--- src/rtl/cargador_operandos.sv ---
// -----------------------------------------------------------------------------
// cargador_operandos
// Operand-loading stage ahead of the magnitude comparator. Two operands are
// taken in turn from the switches, one per press of a raw push-button. The
// button is synchronised and debounced here, and each debounced press yields
// a one-cycle capture pulse. `valido` is high while a complete A/B pair is
// held.
//
// Ports:
//   clk     in   system clock, rising edge
//   rst     in   synchronous active-high reset
//   sw      in   [WIDTH-1:0] operand switches (asynchronous, stable during press)
//   btn     in   raw push-button, active-high, bouncy, asynchronous
//   A       out  [WIDTH-1:0] registered operand A
//   B       out  [WIDTH-1:0] registered operand B
//   valido  out  high while A/B is a complete, current pair
//   estado  out  [1:0] FSM state: 00 ESPERA_A, 01 ESPERA_B, 10 LISTO
//
// Optional feature (macro CARGADOR_TIMEOUT_EN):
//   When defined, a half-loaded pair is abandoned after TIMEOUT_CYCLES idle
//   cycles in ESPERA_B. A is then cleared and the FSM returns to ESPERA_A.
//   When undefined, ESPERA_B waits indefinitely.
// -----------------------------------------------------------------------------
module cargador_operandos #(
   parameter int unsigned WIDTH           = 3,
   parameter int unsigned DEBOUNCE_CYCLES = 16,
   parameter int unsigned TIMEOUT_CYCLES  = 1024
) (
   input  logic             clk,
   input  logic             rst,
   input  logic [WIDTH-1:0] sw,
   input  logic             btn,
   output logic [WIDTH-1:0] A,
   output logic [WIDTH-1:0] B,
   output logic             valido,
   output logic [1:0]       estado
);

   localparam int unsigned      CNT_W   = (DEBOUNCE_CYCLES > 1) ? $clog2(DEBOUNCE_CYCLES) : 1;
   localparam logic [CNT_W-1:0] CNT_MAX = CNT_W'(DEBOUNCE_CYCLES - 1);

   typedef enum logic [1:0] {
      ESPERA_A = 2'b00,
      ESPERA_B = 2'b01,
      LISTO    = 2'b10
   } estado_t;

   logic             s1_q, s1_d;
   logic             s2_q, s2_d;
   logic             deb_q, deb_d;
   logic             deb_dly_q, deb_dly_d;
   logic [CNT_W-1:0] cnt_q, cnt_d;
   estado_t          estado_q, estado_d;
   logic [WIDTH-1:0] a_q, a_d;
   logic [WIDTH-1:0] b_q, b_d;
   logic             valido_q, valido_d;
   logic             pulsa;

`ifdef CARGADOR_TIMEOUT_EN
   localparam int unsigned     TMO_W   = (TIMEOUT_CYCLES > 1) ? $clog2(TIMEOUT_CYCLES) : 1;
   localparam logic [TMO_W-1:0] TMO_MAX = TMO_W'(TIMEOUT_CYCLES - 1);

   logic [TMO_W-1:0] tmo_q, tmo_d;
`else
   // Timeout is not built; keep the parameter referenced.
   logic tmo_unused;
   assign tmo_unused = |TIMEOUT_CYCLES;
`endif

   always_comb begin
      s1_d      = btn;
      s2_d      = s1_q;
      deb_d     = deb_q;
      cnt_d     = cnt_q;
      deb_dly_d = deb_q;

      // The debounced level follows s2 only after DEBOUNCE_CYCLES consecutive
      // differing samples; any agreeing sample restarts the count.
      if (s2_q == deb_q) begin
         cnt_d = '0;
      end else if (cnt_q == CNT_MAX) begin
         deb_d = s2_q;
         cnt_d = '0;
      end else begin
         cnt_d = cnt_q + 1'b1;
      end

      pulsa = deb_q & ~deb_dly_q;

      estado_d = estado_q;
      a_d      = a_q;
      b_d      = b_q;
      valido_d = valido_q;
`ifdef CARGADOR_TIMEOUT_EN
      tmo_d    = '0;
`endif

      if (pulsa) begin
         case (estado_q)
            ESPERA_A: begin
               a_d      = sw;
               valido_d = 1'b0;
               estado_d = ESPERA_B;
            end
            ESPERA_B: begin
               b_d      = sw;
               valido_d = 1'b1;
               estado_d = LISTO;
            end
            LISTO: begin
               a_d      = sw;
               valido_d = 1'b0;
               estado_d = ESPERA_B;
            end
            default: begin
               valido_d = 1'b0;
               estado_d = ESPERA_A;
            end
         endcase
`ifdef CARGADOR_TIMEOUT_EN
      end else if (estado_q == ESPERA_B) begin
         // Counter is held at zero outside ESPERA_B, so it starts from zero
         // on every entry. A pulse on the expiry edge is handled above.
         if (tmo_q == TMO_MAX) begin
            a_d      = '0;
            valido_d = 1'b0;
            estado_d = ESPERA_A;
         end else begin
            tmo_d = tmo_q + 1'b1;
         end
`endif
      end
   end

   always_ff @(posedge clk) begin
      if (rst) begin
         s1_q      <= 1'b0;
         s2_q      <= 1'b0;
         deb_q     <= 1'b0;
         deb_dly_q <= 1'b0;
         cnt_q     <= '0;
         estado_q  <= ESPERA_A;
         a_q       <= '0;
         b_q       <= '0;
         valido_q  <= 1'b0;
`ifdef CARGADOR_TIMEOUT_EN
         tmo_q     <= '0;
`endif
      end else begin
         s1_q      <= s1_d;
         s2_q      <= s2_d;
         deb_q     <= deb_d;
         deb_dly_q <= deb_dly_d;
         cnt_q     <= cnt_d;
         estado_q  <= estado_d;
         a_q       <= a_d;
         b_q       <= b_d;
         valido_q  <= valido_d;
`ifdef CARGADOR_TIMEOUT_EN
         tmo_q     <= tmo_d;
`endif
      end
   end

   assign A      = a_q;
   assign B      = b_q;
   assign valido = valido_q;
   assign estado = estado_q;

endmodule

--- config.mk ---
export PLATFORM = ihp-sg13g2
export DESIGN_NAME = cargador_operandos
export DESIGN_NICKNAME = d
export VERILOG_FILES = /design/src/rtl/cargador_operandos.sv
export SDC_FILE = /design/constraint.sdc
export NUM_CORES = 1
export LEC_CHECK = 0
export BUFFER_PORTS_ARGS = -buffer_cell sg13g2_buf_2
export CORE_AREA = 18 18 81 84
export DETAILED_ROUTE_END_ITERATION = 8
export DIE_AREA = 0 0 99 102
export RECOVER_POWER = 25
export SYNTH_ARGS = -nofsm -noshare
export SYNTH_HDL_FRONTEND = slang
export SYNTH_SLANG_ARGS = --single-unit
export TNS_END_PERCENT = 50
--- constraint.sdc ---
create_clock -name clk -period 0.8 [get_ports clk]
set_input_delay 0.08 -clock clk [delete_from_list [all_inputs] [get_ports clk]]
set_output_delay 0.08 -clock clk [all_outputs]
set_load 0.03 [all_outputs]
==> out/summary.txt <==
Place WS: 10.11 ps
Post-synth top area share: 62.16%
First-pass GRT wire length: 2822 um
Layout cell share with drive strength beyond 1: 25.77%
Num CTS Buffers: 5
Setup crit start kind: flop
Most used cell, CP: nand2b_2
Drt first pass iters: 3
Pwr dens: 903.1 nW/um^2
Worst Path Arrival: 810 ps
Worst-Skew Late Latency: 180 ps
Diodes inserted: 0
Initial antenna violation count: 0
Area of the core: 4010 um^2
Tmin final: 741.3 ps
Crit-path max cell delay: 170 ps
Clk sink count: 16
Yosys reg bits: 16
Unique cell type count in the Yosys netlist: 16
Via count: 443
CP cell instances: nand2b_2 > nand2b_2 > mux2_1
Number of vias per cell: 4.567
# IOs: 15
Htree depth: 2
Final Setup Violations: 0
Synthesized area per cell: 21.02 um^2
Starting DRC count in detailed routing: 17
TritonCTS clock tree: built
Static Leak: 155.1 nW
Period utilization: 92.66%
Clock Skew: 2.642 ps
Slew Viols, Final: 0
Num tapcells: 0
Req. time, crit path: 870 ps
Hold_sp: btn
Initial core utilization: 31.45%
Fin. Hold Viols: 0
Die height: 102 um
DRC Markers: 0
Number of port buffers: 14
Deepest clock path buffer count: 2
Sequential fraction of the synthesis area: 62.16%
Slowest cell on the critical path: dfrbpq_1
Synthesized area: 1261 um^2
Die footprint: 10,100 um^2
Hold crit path type: input port to flop
Cells after Synth: 60
CTS clock-pin slew for the worst setup and hold paths: 50 ps
GPL Wtd Cong: 0.4764
Maximum vdd drop: 3.501 mV
Setup tns final: 0 ps
RSZ-0062 raised after global routing: true
Nets: 105
Status: complete, no violations
Final WL: 1742 um
Critical path class: flop to flop
Yosys Warn Count: 1
Synth top area cells: dfrbpq_1, nor2b_1, mux2_2
R2R Setup Slk: 60 ps
GR Overflow Total: 0
Max_cap viols: 0
Final setup margin: 58.73 ps
Crit. End Element: flop
Largest net degree at the start of global routing: 9
Crit. Startpoint: deb_dly_q
Largest area contributor in the netlist: dfrbpq_1
Pins over their fanout limit: 0
Vias in the first global route: 474
Dpl hpwl: 1385 um
Hold-fix buffers at CTS: 0
DR WL/cell: 17.96 um
Reg2reg start: deb_dly_q
Die Wd: 99 um
Worst slew pin tran: 142.2 ps
Highest Clock Rate: 1349 MHz
Relative slew slack: 94.33%
Total Routing Usage GR: 2.753%
Crit path max fanout: 4
Std-Cell Rows: 17
Final ANT Viol Nets: 0
Area added between synthesis and finish: 24.46%
CTS Root Cell: buf_2
==> cell usage after synthesis <==
cell type and count:
dfrbpq_1 16, nor2b_1 13, nor2_1 6, xor2_1 4, mux2_1 3, mux2_2 3
nand2_1 3, buf_1 2, nand2b_1 2, nand2b_2 2, a21oi_1 1, nand3_1 1
nand4_1 1, o21ai_1 1, tiehi 1, xnor2_1 1
==> cells by family after synthesis <==
group,count (synthesis),synth area share (%)
compound gates,2,1.439
mux,6,9.065
xor+xnor,5,5.755
buf+inv,2,1.151
simple gates,28,19.86
other cells,1,0.5755
flops,16,62.16
==> where the power goes <==
part / switching, W / internal [W]
clock: 0.000171 / 0.000123
combinational: 0.0000206 / 0.0000166
sequential: 0.00000204 / 0.00108
==> layout make-up <==
type / count / area [um^2]
sequential: 16 / 785.6
fill: 270 / 2440
tie: 16 / 116.1
multi-input combinational: 41 / 462.7
clock buffer: 5 / 45.36
timing repair buffer: 19 / 159.7
==> state kept, by name, indices dropped and copies added (netlist names) <==
name,cells
deb_dly_q,1
cnt_q,4
s2_q,1
s1_q,1
deb_dly_d,1
B,3
A,3
estado,2
==> stage by stage <==
| stage | hold slack [ps] | instance area [um^2] | utilization (%) | total power [W] | std cells |
|---|---|---|---|---|---|
| floorplan | 141.2 | 1370 | - | 0.001123 | 75 |
| global placement | 235.9 | 1513 | 37.74 | 0.001137 | 91 |
| detailed placement | 240.4 | 1513 | 37.74 | 0.001139 | 91 |
| CTS | 44.12 | 1562 | 38.96 | 0.001430 | 96 |
| global route | 38.55 | 1569 | 39.14 | 0.001464 | 97 |
| finish | 45.13 | 1569 | 39.14 | 0.001417 | 97 |
==> path summary, 6_finish.rpt <==
kind	endpoint	cells past startpoint
max	B[2]	3
max reg2reg	B[2]	3
min reg2reg	s2_q	1
min	s1_q	2
==> cell usage in the layout, fill, tap and decap left out, drive strengths merged <==
| cell type | Yosys | final |
|---|---|---|
| nand2 | 3 | 3 |
| buf | 2 | 24 |
| mux2 | 6 | 6 |
| nand2b | 4 | 4 |
| nand3 | 1 | 1 |
| o21ai | 1 | 1 |
| tiehi | 1 | 16 |
| a21oi | 1 | 1 |
| xnor2 | 1 | 1 |
| nand4 | 1 | 1 |
| nor2 | 6 | 6 |
| nor2b | 13 | 13 |
| xor2 | 4 | 4 |
| dfrbpq | 16 | 16 |
==> routing by layer <==
layer	GRT usage [%]	routed length (um)	part of all wire, %	vias to the layer above
Metal1	-	-	-	263
Metal2	6.864	990	57	178
Metal3	4.385	749	43	2
Metal4	0	2	0.11	0
Metal5	0	0	0	-
==> repair_timing <==
item                                   in CTS  in global routing
endpoints found under the hold margin       0                  0
resized for setup                           1                  2
setup buffers                               0                  1
setup endpoints to repair                   2                  4
==> worst max-delay path, delay by kind of cell, from the launching register on <==
family	cells	cell delay, ps
simple gates	2	300
mux	1	160
flops	1	170
Power figures use the tool's default switching activity.
